`src/rtl/serial_transmitter.sv`:
```
// rtl/serial_transmitter.sv - FIFO-buffered serial frame transmitter
//
// Purpose: bytes written by a controller are queued in an internal FIFO and
// sent one frame each: start bit (0), DataLen data bits LSB first, optional
// parity bit, StopBit stop bits (1). Each bit lasts ClkDivider clocks.
//
// Ports:
//   clk          system clock, rising edge
//   rst_n        asynchronous active-low reset
//   data_in      byte to queue
//   write        push data_in this cycle (dropped while full)
//   full         FIFO holds Depth bytes
//   empty        FIFO holds no pending bytes
//   busy         a frame is in progress
//   serial_line  registered serial output, idle high

module serial_transmitter #(
  parameter int ClkDivider = 5,
  parameter int DataLen    = 8,
  parameter int Parity     = 1,
  parameter int ParityEven = 1,
  parameter int StopBit    = 1,
  parameter int Depth      = 8
) (
  input  logic               clk,
  input  logic               rst_n,
  input  logic [DataLen-1:0] data_in,
  input  logic               write,
  output logic               full,
  output logic               empty,
  output logic               busy,
  output logic               serial_line
);

  localparam int PtrW   = $clog2(Depth);
  localparam int CntW   = $clog2(Depth + 1);
  localparam int DivW   = $clog2(ClkDivider);
  localparam int BitMax = (DataLen > StopBit) ? DataLen : StopBit;
  localparam int BitW   = $clog2(BitMax + 1);

  typedef enum logic [2:0] {
    IDLE,
    START,
    DATA,
    PARITY,
    STOP
  } state_t;

  // FIFO storage and bookkeeping
  logic [DataLen-1:0] mem [Depth];
  logic [PtrW-1:0]    wr_ptr;
  logic [PtrW-1:0]    rd_ptr;
  logic [CntW-1:0]    count;

  // Frame engine
  state_t             state;
  logic [DivW-1:0]    div_cnt;
  logic [BitW-1:0]    bit_cnt;
  logic [DataLen-1:0] shift;
  logic [DataLen-1:0] shift_next;
  logic               par_bit;
  logic               line_q;

  logic               wr_en;
  logic               div_last;
  logic               stop_done;
  logic               load;
  logic [DataLen-1:0] head;

  assign full        = (count == CntW'(Depth));
  assign empty       = (count == '0);
  assign busy        = (state != IDLE);
  assign serial_line = line_q;

  assign wr_en      = write & ~full;
  assign div_last   = (div_cnt == DivW'(ClkDivider - 1));
  assign stop_done  = (state == STOP) && div_last && (bit_cnt == BitW'(StopBit - 1));
  assign head       = mem[rd_ptr];
  assign shift_next = shift >> 1;

  // The load edge is the only point where a byte leaves the FIFO: either
  // from IDLE, or at the end of the last stop bit for back-to-back frames.
  assign load = ~empty & ((state == IDLE) | stop_done);

  always_ff @(posedge clk) begin
    if (wr_en) begin
      mem[wr_ptr] <= data_in;
    end
  end

  always_ff @(posedge clk or negedge rst_n) begin
    if (!rst_n) begin
      wr_ptr <= '0;
      rd_ptr <= '0;
      count  <= '0;
    end else begin
      if (wr_en) begin
        wr_ptr <= wr_ptr + PtrW'(1);
      end
      if (load) begin
        rd_ptr <= rd_ptr + PtrW'(1);
      end
      case ({wr_en, load})
        2'b10:   count <= count + CntW'(1);
        2'b01:   count <= count - CntW'(1);
        default: count <= count;
      endcase
    end
  end

  always_ff @(posedge clk or negedge rst_n) begin
    if (!rst_n) begin
      state   <= IDLE;
      div_cnt <= '0;
      bit_cnt <= '0;
      shift   <= '0;
      par_bit <= 1'b0;
      line_q  <= 1'b1;
    end else if (load) begin
      state   <= START;
      div_cnt <= '0;
      bit_cnt <= '0;
      shift   <= head;
      par_bit <= (ParityEven != 0) ? ^head : ~^head;
      line_q  <= 1'b0;
    end else if (state == IDLE) begin
      div_cnt <= '0;
      bit_cnt <= '0;
      line_q  <= 1'b1;
    end else if (!div_last) begin
      div_cnt <= div_cnt + DivW'(1);
    end else begin
      div_cnt <= '0;
      case (state)
        START: begin
          state   <= DATA;
          bit_cnt <= '0;
          line_q  <= shift[0];
        end
        DATA: begin
          if (bit_cnt == BitW'(DataLen - 1)) begin
            bit_cnt <= '0;
            if (Parity != 0) begin
              state  <= PARITY;
              line_q <= par_bit;
            end else begin
              state  <= STOP;
              line_q <= 1'b1;
            end
          end else begin
            bit_cnt <= bit_cnt + BitW'(1);
            shift   <= shift_next;
            line_q  <= shift_next[0];
          end
        end
        PARITY: begin
          state   <= STOP;
          bit_cnt <= '0;
          line_q  <= 1'b1;
        end
        STOP: begin
          // Reaching the last stop bit with bytes pending is handled by load.
          if (bit_cnt == BitW'(StopBit - 1)) begin
            state   <= IDLE;
            bit_cnt <= '0;
          end else begin
            bit_cnt <= bit_cnt + BitW'(1);
          end
          line_q <= 1'b1;
        end
        default: begin
          state  <= IDLE;
          line_q <= 1'b1;
        end
      endcase
    end
  end

endmodule

```
`config.mk`:
```
export PLATFORM = ihp-sg13g2
export DESIGN_NAME = serial_transmitter
export DESIGN_NICKNAME = d
export VERILOG_FILES = /design/src/rtl/serial_transmitter.sv
export SDC_FILE = /design/constraint.sdc
export NUM_CORES = 1
export LEC_CHECK = 0
export ABC_AREA = 1
export ABC_CLOCK_PERIOD_IN_PS = 2800
export BUFFER_PORTS_ARGS = -buffer_cell sg13g2_buf_2
export CAP_MARGIN = 20
export CORE_MARGIN = 17
export CORE_UTILIZATION = 60
export DETAILED_ROUTE_END_ITERATION = 7
export GPL_TIMING_DRIVEN = 0
export HOLD_SLACK_MARGIN = 0.05
export PLACE_DENSITY = 0.8
export SLEW_MARGIN = 15
export SYNTH_ARGS = -nofsm -noshare
export SYNTH_HDL_FRONTEND = slang
export SYNTH_SLANG_ARGS = --single-unit
```
`constraint.sdc`:
```
create_clock -name clk -period 2.8 [get_ports clk]
set_input_delay 0.56 -clock clk [delete_from_list [all_inputs] [get_ports clk]]
set_output_delay 0.56 -clock clk [all_outputs]
set_load 0.05 [all_outputs]
```
After elaboration in Yosys (flattened, before gate mapping)
Memories as Yosys holds them, arrays and structs flattened.
Cells that the tools add are included.
{ "op_classes": {"addsub": 6, "eq_ne": 13, "n_mux": 28, "bitwise": 5, "reduce_logical": 16} }
{ "op_table": {"columns": ["cell", "n"], "rows": [
  ["two-way mux 8 bit", 5],
  ["two-way mux 3 bit", 8],
  ["two-way mux 4 bit", 5],
  ["case mux 3 bit (4 select lines)", 1],
  ["case mux 4 bit (3 select lines)", 1],
  ["adder 3 x 1 -> 3 bit, second input constant", 3],
  ["adder 4 x 1 -> 4 bit, second input constant", 2],
  ["logical NOT 4 bit", 2],
  ["case mux 4 bit (2 select lines)", 1],
  ["AND reduction 4 bit", 2],
  ["parity 8 bit", 1],
  ["== test 3 x 2 -> 1 bit, second input constant", 2],
  ["== test 3 bit, second input constant", 2],
  ["two-way mux 1 bit", 6],
  ["nonzero test 2 bit", 3],
  ["nonzero test 3 bit", 2],
  ["nonzero test 5 bit", 1],
  ["== test 4 x 3 -> 1 bit, second input constant", 1],
  ["== test 4 bit, second input constant", 1],
  ["inequality test 2 bit, second input constant", 2],
  ["subtractor 4 x 1 -> 4 bit, second input constant", 1],
  ["== test 3 x 1 -> 1 bit, second input constant", 1],
  ["logical NOT 3 bit", 1],
  ["inequality test 3 x 2 -> 1 bit, second input constant", 1],
  ["other kinds (10)", 13]
]} }
{ "totals": {"register_bits": 30, "ramBits": 64, "inputBits": 11, "out_inout_bits": 4, "wordCells": 78, "n_memories": 1} }
{ "memory_table": {"columns": ["name", "depth", "word_bits", "rd", "rd_ports_with_merged_regs", "wr", "line_no", "text"], "rows": [
  ["mem", 8, 8, 1, 0, 1, "50", "logic [DataLen-1:0] mem [Depth];"]
]} }

Logic depth before layout (Yosys ltp)
Gate-level depths: netlist of run 1.
{ "logic_depth": {"ltp_word": 7, "mapped_depth": 15, "mapped_depth_nobuf": 14} }

Least setup slack after synthesis of run 1
Ideal clock, no wire load.
{ "synth_path": {"kind": "register to register", "start": "register count[0]", "end": "register count[3]", "setup_ps": 123, "arrival_time_ps": 1263, "required_time_ps": 2677, "setup_slack_ps": 1414, "stages_incl_launch_ff": 11, "path_buffers": 1, "period_less_slack_ps": 1386, "cell_sequence": "dfrbpq_1 -> nor2_2 -> nand2_2 -> nor2_1 -> nor2_1 -> nand2_2 -> buf_4 -> nand2_1 -> nor2_1 -> o21ai_1 -> xnor2_1"} }
{ "synth_via": {"elab_chain_cells": 5, "word_cells_on_any_way": 12, "classes_between": "add/sub (2); eq/ne (3); mux (1); bitwise (4); reduce/logical (2)"} }
{ "synth_rtl": {"columns": ["item", "line_no", "text"], "rows": [
  ["start, declared", "53", "logic [CntW-1:0] count;"],
  ["start signal, assigned", "104", "2'b10: count <= count + CntW'(1);"],
  ["start signal, assigned", "105", "2'b01: count <= count - CntW'(1);"],
  ["start signal, assigned", "106", "default: count <= count;"],
  ["logical NOT 4 bit (*)", "71", "assign empty = (count == '0);"],
  ["named net empty", "30", "output logic empty,"],
  ["NOT 1 bit (*)", "83", "assign load = ~empty & ((state == IDLE) | stop_done);"],
  ["AND 1 bit (*)", "83", null],
  ["== test 2 x 1 -> 1 bit / == test 2 bit (equally long branches)", "103", "case ({wr_en, load})"],
  ["case mux 4 bit (2 select lines) / nonzero test 2 bit (equally long branches)", null, null]
]} }
Mark *: on every way through the listed nets, which the timed path passes. The rest lies on a longest branch.
A chain may end at the register's enable or synchronous reset.

Worst setup path after layout of run 1
{ "layout_path": {"start": "register rd_ptr[1]", "end": "register par_bit"} }
{ "layout_via": {"elab_chain_cells": 2} }
{ "layout_rtl": {"columns": ["item", "line_no", "text"], "rows": [
  ["start, declared", "52", "logic [PtrW-1:0] rd_ptr;"],
  ["start signal, assigned", "101", "rd_ptr <= rd_ptr + PtrW'(1);"],
  ["memory (8 x 8 bit)", null, null],
  ["parity 8 bit", "124", "par_bit <= (ParityEven != 0) ? ^head : ~^head;"],
  ["end signal, assigned", "124", null],
  ["end, declared", "61", "logic par_bit;"]
]} }
No other way between the ends.

==> results of run 1 <==
stage by stage:
stage	cell area, um^2	util [%]	setup WS, ns	instances
finish	10500	69.8	0.999	754
global route	10500	69.8	0.887	754
CTS	10500	69.8	1.04	754
detailed placement	10100	67.1	1.06	735
global placement	9850	65.8	1.29	707
floorplan	9730	-	1.41	693
synth_stat cells:
master	number	area [um^2]
nand2_1	163	1180
dfrbpq_1	94	4600
o21ai_1	77	699
nand3_1	66	599
inv_1	54	294
nor2_1	25	181
nor2b_1	25	227
a21oi_1	18	163
nand2_2	14	152
buf_2	11	99.8
nand2b_1	11	99.8
xnor2_1	11	160
nor2_2	10	109
buf_4	9	131
a22oi_1	7	75.9
buf_8	7	165
nand4_1	6	65.3
inv_2	4	29.0
a21o_1	3	38.1
buf_1	2	14.5
nor3_2	2	32.7
xor2_1	2	29.0
a21oi_2	1	14.5
and2_1	1	9.07
inv_4	1	10.9
inv_8	1	18.1
nand3b_1	1	12.7
nor2b_2	1	12.7
nor4_1	1	10.9
nor4_2	1	21.8
tiehi	1	7.26
path summary, 6_finish.rpt:
check                           startpoint    endpoint  slack (ns)  cells after the start
worst max-delay path             rd_ptr[1]     par_bit         1.0                     13
worst min-delay path            div_cnt[0]  div_cnt[0]        0.29                      1
worst max register to register   rd_ptr[1]     par_bit         1.0                     13
worst min register to register  div_cnt[0]  div_cnt[0]        0.29                      1
max in group asynchronous            rst_n    shift[7]        1.73                      4
min in group asynchronous            rst_n    shift[6]        0.52                      2
state kept, by name, summed over array words and instances (netlist names):
register / count
shift: 8
bit_cnt: 4
count: 4
wr_ptr: 3
mem: 64
serial_line: 1
state: 3
div_cnt: 3
par_bit: 1
rd_ptr: 3
cells by family (layout without fill, tap and decap cells):
logic type,after synthesis,after routing
compound gates,106,106
xor+xnor,13,13
buf+inv,89,150
flops,94,94
other cells,1,64
simple gates,327,327
critical path: stages, from the launching register on:
cell	delay [ns]
dfrbpq_1	0.23
buf_8	0.10
buf_1	0.21
buf_8	0.14
buf_1	0.18
nand3_1	0.17
nand3_1	0.08
nand2_1	0.14
nand2_1	0.08
nand2_2	0.07
xnor2_1	0.11
nand2_1	0.04
nand3_1	0.09
nand2_1	0.05
report_power, final:
part / switching (mW) / total [mW] / internal (mW)
Clock: 0.331 / 0.765 / 0.433
Combinational: 0.558 / 0.953 / 0.394
Sequential: 0.164 / 2.61 / 2.44
Total: 1.05 / 4.33 / 3.27
layout make-up:
cell class,instances,area share (%)
clock buffer,17,3.75
timing repair buffer,42,3.16
buffer,29,3.92
sequential,94,44.0
inverter,60,3.37
tie,64,4.44
multi-input combinational,446,37.2
clock inverter,2,0.104
per-layer routing:
metal	global-route usage, %	up-vias
Metal2	26.1	1954
Metal5	0	-
Metal1	-	2294
Metal4	0.0733	7
Metal3	15.1	150
==> flow_summary.json, run 1 <==
{
  "drc": 0,
  "ir_drop_uv": 11700,
  "drv_fanout": 1,
  "htreeDepth": 4,
  "crit_required_ns": 3.02,
  "arrival_ns": 2.02,
  "cp-end-kind": "flop",
  "layout_min_cycle_time_ns": 1.80,
  "yosys-mux-area-fraction_pct": 0,
  "metal2Wirelength_um": 9150,
  "cts.clk_slew.worst_paths_ns": 0.04,
  "dieArea_um2": 25100,
  "grt_pass1_vias": 4430,
  "post_cts_resized": 0,
  "power.leakage_nw": 344,
  "status": "complete, but fails checks",
  "synth_seq_area_share_pct": 49.7,
  "post-dp-hpwl_um": 13500,
  "numCtsBuffers": 17,
  "synth-simple-area-share_pct": 29.3,
  "insertedDiodeCount": 0,
  "die_h_um": 158,
  "maxSlewViolCount": 0,
  "die_x_um": 158,
  "routed_wl_um": 17400,
  "io_buffers": 14,
  "cts.path.max_buffers": 2,
  "tapCellCount": 0,
  "max_clock_freq_mhz": 555,
  "top_layer_used": "Metal5",
  "dr_wl_metal3_um": 7300,
  "ys_types": 31,
  "synth_comb_area_leader": "simple AND/OR/NAND/NOR gates",
  "drtIter0Drc": 393,
  "final_nets": 765,
  "avgViaCountPerCell": 5.84,
  "postRouteAntennaNets": 0,
  "crit_type": "flop to flop",
  "dr_wl_metal4_um": 909,
  "synthXorXnorAreaFrac_pct": 2.04,
  "core-area_um2": 15000,
  "syn_avg_cell_area_um2": 14.7,
  "cts_tree": "done",
  "setup_violations": 0,
  "wl_per_cell_um": 23.1,
  "multi_input_area_um2": 3900,
  "synth.ff_latch_count": 94,
  "clock_latency_ns": 0.34,
  "ctsHoldBuffers": 0,
  "fin_total_pwr_mw": 4.33,
  "crit_fanout": 8,
  "tightest_slew_ns": 0.385,
  "final_cell_mix": "nand2_1, dfrbpq_1, o21ai_1",
  "grt_setup_unrepaired": "no",
  "root_buffer": "buf_4",
  "startpoint_type": "flop",
  "violations": "fanout limit",
  "io_pins": 15,
  "first_pass_iters": 4,
  "synth_compound_area_share_pct": 10.7,
  "track_usage_pct": 10.0,
  "syn_area_um2": 9270,
  "gp_routability_congestion": 0.488,
  "fin_skew_ns": 0.00781,
  "n_fill_cell": 722,
  "postSynthCellCount": 630,
  "final_hold_viol_count": 0,
  "hp-class": "flop to flop",
  "slew_headroom_pct": 84.7,
  "grt_remaining_overflow": 0,
  "synth_warnings": 1,
  "initial_utilization_pct": 61.9,
  "fin_tns_setup_ns": 0,
  "cts_setup_buffers": 0,
  "clock_sinks": 94,
  "regArea_um2": 4600,
  "rows": 32,
  "hold_ws_ns": 0.287,
  "via_count": 4405,
  "drive_above_1_share_pct": 12.3,
  "grt_max_degree": 17,
  "maxCapViolations": 0,
  "p_per_area_nw_per_um2": 414,
  "finalCritPeriodShare_pct": 64.3,
  "syn_to_final_growth_pct": 12.8,
  "antenna_found_initial": 0,
  "grt_pass1_wl_um": 28100,
  "layout_commonest_cell": "nand2_1"
}
(Power assumes the default switching activity.)
==> run 2: changes to the inputs <==
--- a/config.mk
+++ b/config.mk
@@ -5,16 +5,16 @@
 export SDC_FILE = /design/constraint.sdc
 export NUM_CORES = 1
 export LEC_CHECK = 0
-export ABC_AREA = 1
-export ABC_CLOCK_PERIOD_IN_PS = 2800
+export ABC_AREA = 0
+export ABC_CLOCK_PERIOD_IN_PS = 1600
 export BUFFER_PORTS_ARGS = -buffer_cell sg13g2_buf_2
 export CAP_MARGIN = 20
 export CORE_MARGIN = 17
-export CORE_UTILIZATION = 60
+export CORE_UTILIZATION = 55
 export DETAILED_ROUTE_END_ITERATION = 7
 export GPL_TIMING_DRIVEN = 0
 export HOLD_SLACK_MARGIN = 0.05
-export PLACE_DENSITY = 0.8
+export PLACE_DENSITY = 0.78
 export SLEW_MARGIN = 15
 export SYNTH_ARGS = -nofsm -noshare
 export SYNTH_HDL_FRONTEND = slang
==> constraint.sdc (replaced) <==
create_clock -name clk -period 1.6 [get_ports clk]
set_input_delay 0.32 -clock clk [delete_from_list [all_inputs] [get_ports clk]]
set_output_delay 0.32 -clock clk [all_outputs]
set_load 0.05 [all_outputs]
==> run 2 against run 1 <==
The flow still finishes with violations (fanout limit); worst setup slack got worse by 0.89 ns; die area increased by 1.9%; largest power group unchanged; register-to-register slack got worse by 0.89 ns; final area decreased by 6.6%; clock skew decreased by 0.0033 ns.
==> flow_summary.json, run 2 <==
{
  "setup_slack_ns": 0.109,
  "ctsHoldBuffers": 0,
  "final_nets": 479,
  "power.leakage_nw": 407,
  "reg_top3": "mem: 64 flops, shift: 8 flops",
  "postRouteAntennaNets": 0,
  "cp.depth": 11,
  "p_int_mw": 7.68,
  "ir_drop_uv": 20200,
  "worst-path-buf-inv": 7,
  "hold_ws_ns": 0.278,
  "fin_util_pct": 64.5,
  "avgViaCountPerCell": 6.13,
  "synth_top_cell_area_share_pct": 52.9,
  "crit_required_ns": 1.81,
  "drv_fanout": 1,
  "arrival_ns": 1.70,
  "yosys-mux-area-fraction_pct": 25.4,
  "synth_comb_area_leader": "multiplexers",
  "place_inst": 445,
  "maxCapViolations": 0,
  "postSynthCellCount": 363,
  "grt_remaining_overflow": 0,
  "hp-class": "input port to flop",
  "crit_top_cell": "buf_8",
  "slowest_stage": "dfrbpq_1",
  "worstHoldEndpoint": "mem[5][7]",
  "htreeDepth": 4,
  "post-dp-hpwl_um": 9280,
  "rrSetupSlack_ns": 0.11,
  "io_pins": 15,
  "design_area_um2": 9770,
  "wl_per_cell_um": 27.7,
  "root_buffer": "buf_4",
  "place_ws_ns": -0.215,
  "die_h_um": 160,
  "synthTopCellsByCount": "dfrbpq_1, mux2_1, a21oi_1, mux4_1",
  "largest_reg_flops": 64,
  "finalCritPeriodShare_pct": 93.2,
  "layout_min_cycle_time_ns": 1.49,
  "reg2reg_from": "state[0]",
  "grt_setup_unrepaired": "no",
  "top_register": "mem",
  "core-area_um2": 15200,
  "via_count": 2871,
  "cp-end-kind": "flop",
  "synth_seq_area_share_pct": 52.9,
  "tightest_slew_ns": 0.243,
  "layout_commonest_cell": "dfrbpq_1",
  "ys_types": 38,
  "initial_utilization_pct": 57.4,
  "rows": 32,
  "startpoint_type": "flop",
  "numCtsBuffers": 17,
  "grt_pass1_wl_um": 21100,
  "die_x_um": 160,
  "max_clock_freq_mhz": 671,
  "violations": "fanout limit",
  "status": "complete, but fails checks",
  "synth.most_common_cell": "dfrbpq_1",
  "drc": 0,
  "drtIter0Drc": 175,
  "fin_skew_ns": 0.00448,
  "cts.clk_slew.worst_paths_ns": 0.04,
  "p_per_area_nw_per_um2": 1030,
  "syn_to_final_growth_pct": 12.3,
  "n_fill_cell": 692,
  "cpLargestDelayFamily": "buffers and inverters",
  "cts_tree": "done",
  "syn_avg_cell_area_um2": 24.0,
  "first_pass_iters": 4,
  "hold_depth": 2,
  "grt_max_degree": 17,
  "synth-simple-area-share_pct": 7.80,
  "syn_area_um2": 8700,
  "routed_wl_um": 13000,
  "antenna_found_initial": 0,
  "crit_fanout": 8,
  "clock_latency_ns": 0.33,
  "grt_pass1_vias": 3212,
  "synth_warnings": 1,
  "maxSlewViolCount": 0,
  "final_hold_viol_count": 0,
  "io_buffers": 6,
  "min_from": "data_in[7]",
  "dieArea_um2": 25500,
  "swShare_pct": 23.9,
  "clkPwrFrac_pct": 13.1,
  "r2r.worst_path.cells": 11,
  "synth.ff_latch_count": 94,
  "insertedDiodeCount": 0,
  "power_switching_mw": 2.41,
  "gp_routability_congestion": 0.453,
  "fin_cells": 468,
  "synthXorXnorAreaFrac_pct": 2.84,
  "final_cell_mix": "dfrbpq_1, mux2_1, tiehi",
  "slew_headroom_pct": 90.3,
  "synth_compound_area_share_pct": 3.50,
  "p_comb_share_pct": 36.0,
  "setup_violations": 0,
  "crit_type": "flop to flop",
  "drive_above_1_share_pct": 14.5,
  "yosys.area.top_type": "dfrbpq_1",
  "synthFlopType": "dfrbpq_1",
  "tapCellCount": 0,
  "track_usage_pct": 7.23,
  "cts.path.max_buffers": 2,
  "yosys-top-cells-area": "dfrbpq_1, mux2_1, mux4_1, buf_8, xnor2_1",
  "place_area_um2": 9310,
  "r2r-end": "shift[5]",
  "critPathMaxStageDelay_ns": 0.19,
  "seq_power_share_pct": 50.9,
  "clock_sinks": 94,
  "crit_chain": "buf_8, buf_2, or2_1, buf_4, nor2_1, o21ai_1, buf_8, buf_4, buf_8, buf_2, mux2_1"
}
## run 2: cell families (layout without fill, tap and decap cells)
logic type                count (synthesis)  after routing
muxes                                   104            104
other                                     1             64
DFF                                      94             94
and+or+nand+nor                          67             67
AOI/OAI and AO/OA                        32             32
xor gates and xnor gates                 17             17
buffers and inverters                    48             90
## run 2: final cells by class
type	instances	area, um^2	share of cell area [%]
clock inverters	2	10.9	0.111
clock buffers	17	392	4.01
inverters	11	61.7	0.631
flip-flops and latches	94	4600	47.1
tie cells	64	464	4.75
repair buffers	23	205	2.10
plain buffers	37	590	6.04
multi-input cells	220	3440	35.2
## run 2: power by group through the flow
stage | registers [mW] | clock network [mW] | logic [mW]
finish | 5.13 | 1.32 | 3.64
global route | 5.23 | 1.43 | 3.95
CTS | 5.15 | 1.34 | 3.64
floorplan | 5.04 | 0 | 3.02
detailed placement | 5.18 | 0 | 3.61
global placement | 5.13 | 0 | 3.44
## run 2: layer usage
metal	up-vias	GRT usage (%)	routed length (um)
Metal3	35	10.7	5370
Metal1	1523	-	-
Metal4	0	0	145
Metal5	-	0	0
Metal2	1313	19.3	7440
## run 2: through the flow
step                      total power [mW]  setup TNS [ns]
after global placement                8.57               0
after global routing                  10.6               0
after floorplan                       8.05               0
after detailed placement              8.78           -1.42
after CTS                             10.1               0
final                                 10.1               0
## run 2: repair_timing
item | in CTS | in global routing
hold endpoints to repair | 0 | 0
setup endpoints to repair | 10 | 10
setup buffers | 0 | 4
resized for setup | 5 | 5
## run 2: worst reg2reg max path, stage delays in order, from the launching register on
cell	delay, ns
dfrbpq_1	0.19
buf_8	0.07
buf_2	0.11
or2_1	0.10
buf_4	0.10
nor2_1	0.05
o21ai_1	0.09
buf_8	0.13
buf_4	0.13
buf_8	0.09
buf_2	0.13
mux2_1	0.18
## run 2: worst max-delay path by stage
| stage | start | to | slack, ns |
|---|---|---|---|
| after floorplan | count[1] | mem[3][0] | 0.13 |
| after global placement | write | mem[2][1] | 0.26 |
| after detailed placement | state[0] | shift[5] | -0.22 |
| after CTS | rd_ptr[2] | par_bit | 0.004 |
| after global routing | state[0] | shift[5] | 0.02 |
| final | state[0] | shift[5] | 0.11 |
==> run 3: changes to the inputs <==
--- a/config.mk
+++ b/config.mk
@@ -9,12 +9,13 @@
 export ABC_CLOCK_PERIOD_IN_PS = 1600
 export BUFFER_PORTS_ARGS = -buffer_cell sg13g2_buf_2
 export CAP_MARGIN = 20
-export CORE_MARGIN = 17
+export CORE_MARGIN = 20
 export CORE_UTILIZATION = 55
 export DETAILED_ROUTE_END_ITERATION = 7
 export GPL_TIMING_DRIVEN = 0
 export HOLD_SLACK_MARGIN = 0.05
 export PLACE_DENSITY = 0.78
+export SETUP_SLACK_MARGIN = 0.3
 export SLEW_MARGIN = 15
 export SYNTH_ARGS = -nofsm -noshare
 export SYNTH_HDL_FRONTEND = slang
==> run 3 against run 2 <==
Die area up 7.7%; combinational power is 16% higher; critical endpoint is now busy; core utilization increased by 4.4 points; fmax up 6.2%; the flow still finishes with violations (fanout limit); critical path depth fell by 4; global-route usage down 0.46 points; highest routed layer unchanged; sequential share of layout area fell by 2.9 points; final area rose by 6.9%; via count is 6.0% higher; hold slack got worse by 0.0062 ns; count of clock-buffer cells in the layout is 13 higher.
==> flow_summary.json, run 3 (synthesis gave the netlist of run 2 again) <==
{
  "multi_input_area_um2": 3450,
  "drv_fanout": 1,
  "postRouteAntennaNets": 0,
  "clkPwrFrac_pct": 13.3,
  "maxSlewViolCount": 0,
  "io_pins": 15,
  "dieArea_um2": 27500,
  "arrival_ns": 1.08,
  "track_usage_pct": 6.77,
  "insertedDiodeCount": 0,
  "tapCellCount": 0,
  "io_buffers": 6,
  "cts.clk_slew.worst_paths_ns": 0.04,
  "place_inst": 446,
  "startpoint_type": "flop",
  "numCtsBuffers": 17,
  "hp-class": "input port to flop",
  "top_register": "mem",
  "drive_above_1_share_pct": 16.9,
  "grt_setup_unrepaired": "yes",
  "htreeDepth": 4,
  "root_buffer": "buf_4",
  "layout_min_cycle_time_ns": 1.40,
  "fin_skew_ns": 0.00627,
  "die_x_um": 166,
  "fin_tns_setup_ns": 0,
  "wl_per_cell_um": 26.9,
  "power_switching_mw": 2.58,
  "rows": 32,
  "clock_latency_ns": 0.33,
  "gp_routability_congestion": 0.474,
  "drc": 0,
  "grt_pass1_vias": 3161,
  "first_pass_iters": 4,
  "via_count": 3042,
  "power.leakage_nw": 383,
  "largest_reg_flops": 64,
  "die_h_um": 166,
  "post-dp-hpwl_um": 9130,
  "core-area_um2": 15200,
  "cts.path.max_buffers": 2,
  "maxCapViolations": 0,
  "crit_type": "flop to primary output",
  "fin_total_pwr_mw": 10.8,
  "finalCritPeriodShare_pct": 87.8,
  "crit_fanout": 4,
  "regArea_um2": 4620,
  "avgViaCountPerCell": 5.99,
  "p_comb_share_pct": 39.0,
  "swShare_pct": 23.9,
  "grt_pass1_wl_um": 21400,
  "cp-end-kind": "primary output",
  "n_fill_cell": 646,
  "cts_tree": "done",
  "crit_required_ns": 1.28,
  "p_int_mw": 8.22,
  "grt_remaining_overflow": 0,
  "setup_violations": 0,
  "violations": "fanout limit",
  "drtIter0Drc": 129,
  "final_hold_viol_count": 0,
  "clock_sinks": 94,
  "syn_to_final_growth_pct": 20.0,
  "hold_ws_ns": 0.272,
  "routed_wl_um": 13700,
  "final_cell_mix": "dfrbpq_1, mux2_1, tiehi",
  "slew_headroom_pct": 90.4,
  "antenna_found_initial": 0,
  "fin_util_pct": 68.9,
  "tightest_slew_ns": 0.240,
  "max_clock_freq_mhz": 712,
  "reg_top3": "mem: 64 flops, shift: 8 flops",
  "seq_power_share_pct": 47.7,
  "ir_drop_uv": 20600,
  "grt_max_degree": 17,
  "status": "complete, but fails checks",
  "final_nets": 506,
  "fin_cells": 508,
  "layout_commonest_cell": "dfrbpq_1",
  "p_per_area_nw_per_um2": 1030,
  "initial_utilization_pct": 57.4
}
-- run 3: changes by cell type in the layout (fill, tap and decap cells not counted), moves of 3 or more --
cell	previous run	this run
buf_16	2	8
buf_2	13	8
dfrbpq_1	94	88
dfrbpq_2	0	6
inv_2	1	4
buf_4	12	6
buf_8	27	38
inv_1	12	9
buf_1	23	57
-- run 3: stage by stage --
stage	worst slack (ns)	area [um^2]
2_1_floorplan	0.153	9200
3_3_place_gp	0.290	9250
3_5_place_dp	-0.228	9350
4_1_cts	0.216	10300
5_1_grt	0.139	10400
6_report	0.195	10400
-- run 3: layout make-up --
cell class	instances	area share, %
flip-flops and latches	94	44.2
multi-input cells	220	33.1
repair buffers	50	6.46
plain buffers	37	6.43
clock buffers	30	4.66
tie cells	64	4.45
inverters	11	0.643
clock inverters	2	0.104
-- run 3: power by group through the flow --
stage	Sequential, mW	Clock, mW	Combinational [mW]
3_5_place_dp	5.18	0	3.61
3_3_place_gp	5.14	0	3.47
6_report	5.15	1.44	4.21
5_1_grt	5.24	1.56	4.50
4_1_cts	5.15	1.46	4.02
2_1_floorplan	5.04	0	3.04
-- run 3: layer usage --
layer | global-route usage (%) | routed length [um] | part of all wire [%] | up-vias
Metal1 | - | - | - | 1598
Metal3 | 9.83 | 5660 | 41 | 51
Metal2 | 18.3 | 7740 | 57 | 1393
Metal4 | 0 | 290 | 2.1 | 0
Metal5 | 0 | 0 | 0 | -
-- run 3: what timing repair did --
| item | in CTS | in global routing |
|---|---|---|
| hold buffers | 0 | 0 |
| setup endpoints to repair | 20 | 59 |
| pin swaps | 7 | 12 |
| gates resized for setup | 31 | 19 |
| setup buffers | 20 | 10 |
-- run 3: worst max-delay path, stage by stage, from the launching register on --
cell	delay, ns
dfrbpq_2	0.19
buf_8	0.07
buf_16	0.07
or2_1	0.12
buf_8	0.09
nor2_2	0.08
inv_2	0.06
buf_8	0.09
-- run 3: worst paths after layout --
| path | start | to | slack [ns] | depth (start not counted) |
|---|---|---|---|---|
| max | state[0] | busy | 0.20 | 7 |
| min | data_in[3] | mem[4][3] | 0.27 | 2 |
| max reg2reg | state[0] | count[2] | 0.25 | 12 |
| min reg2reg | par_bit | par_bit | 0.28 | 2 |
| max in group asynchronous | rst_n | state[0] | 0.95 | 3 |
| min in group asynchronous | rst_n | state[1] | 0.34 | 2 |
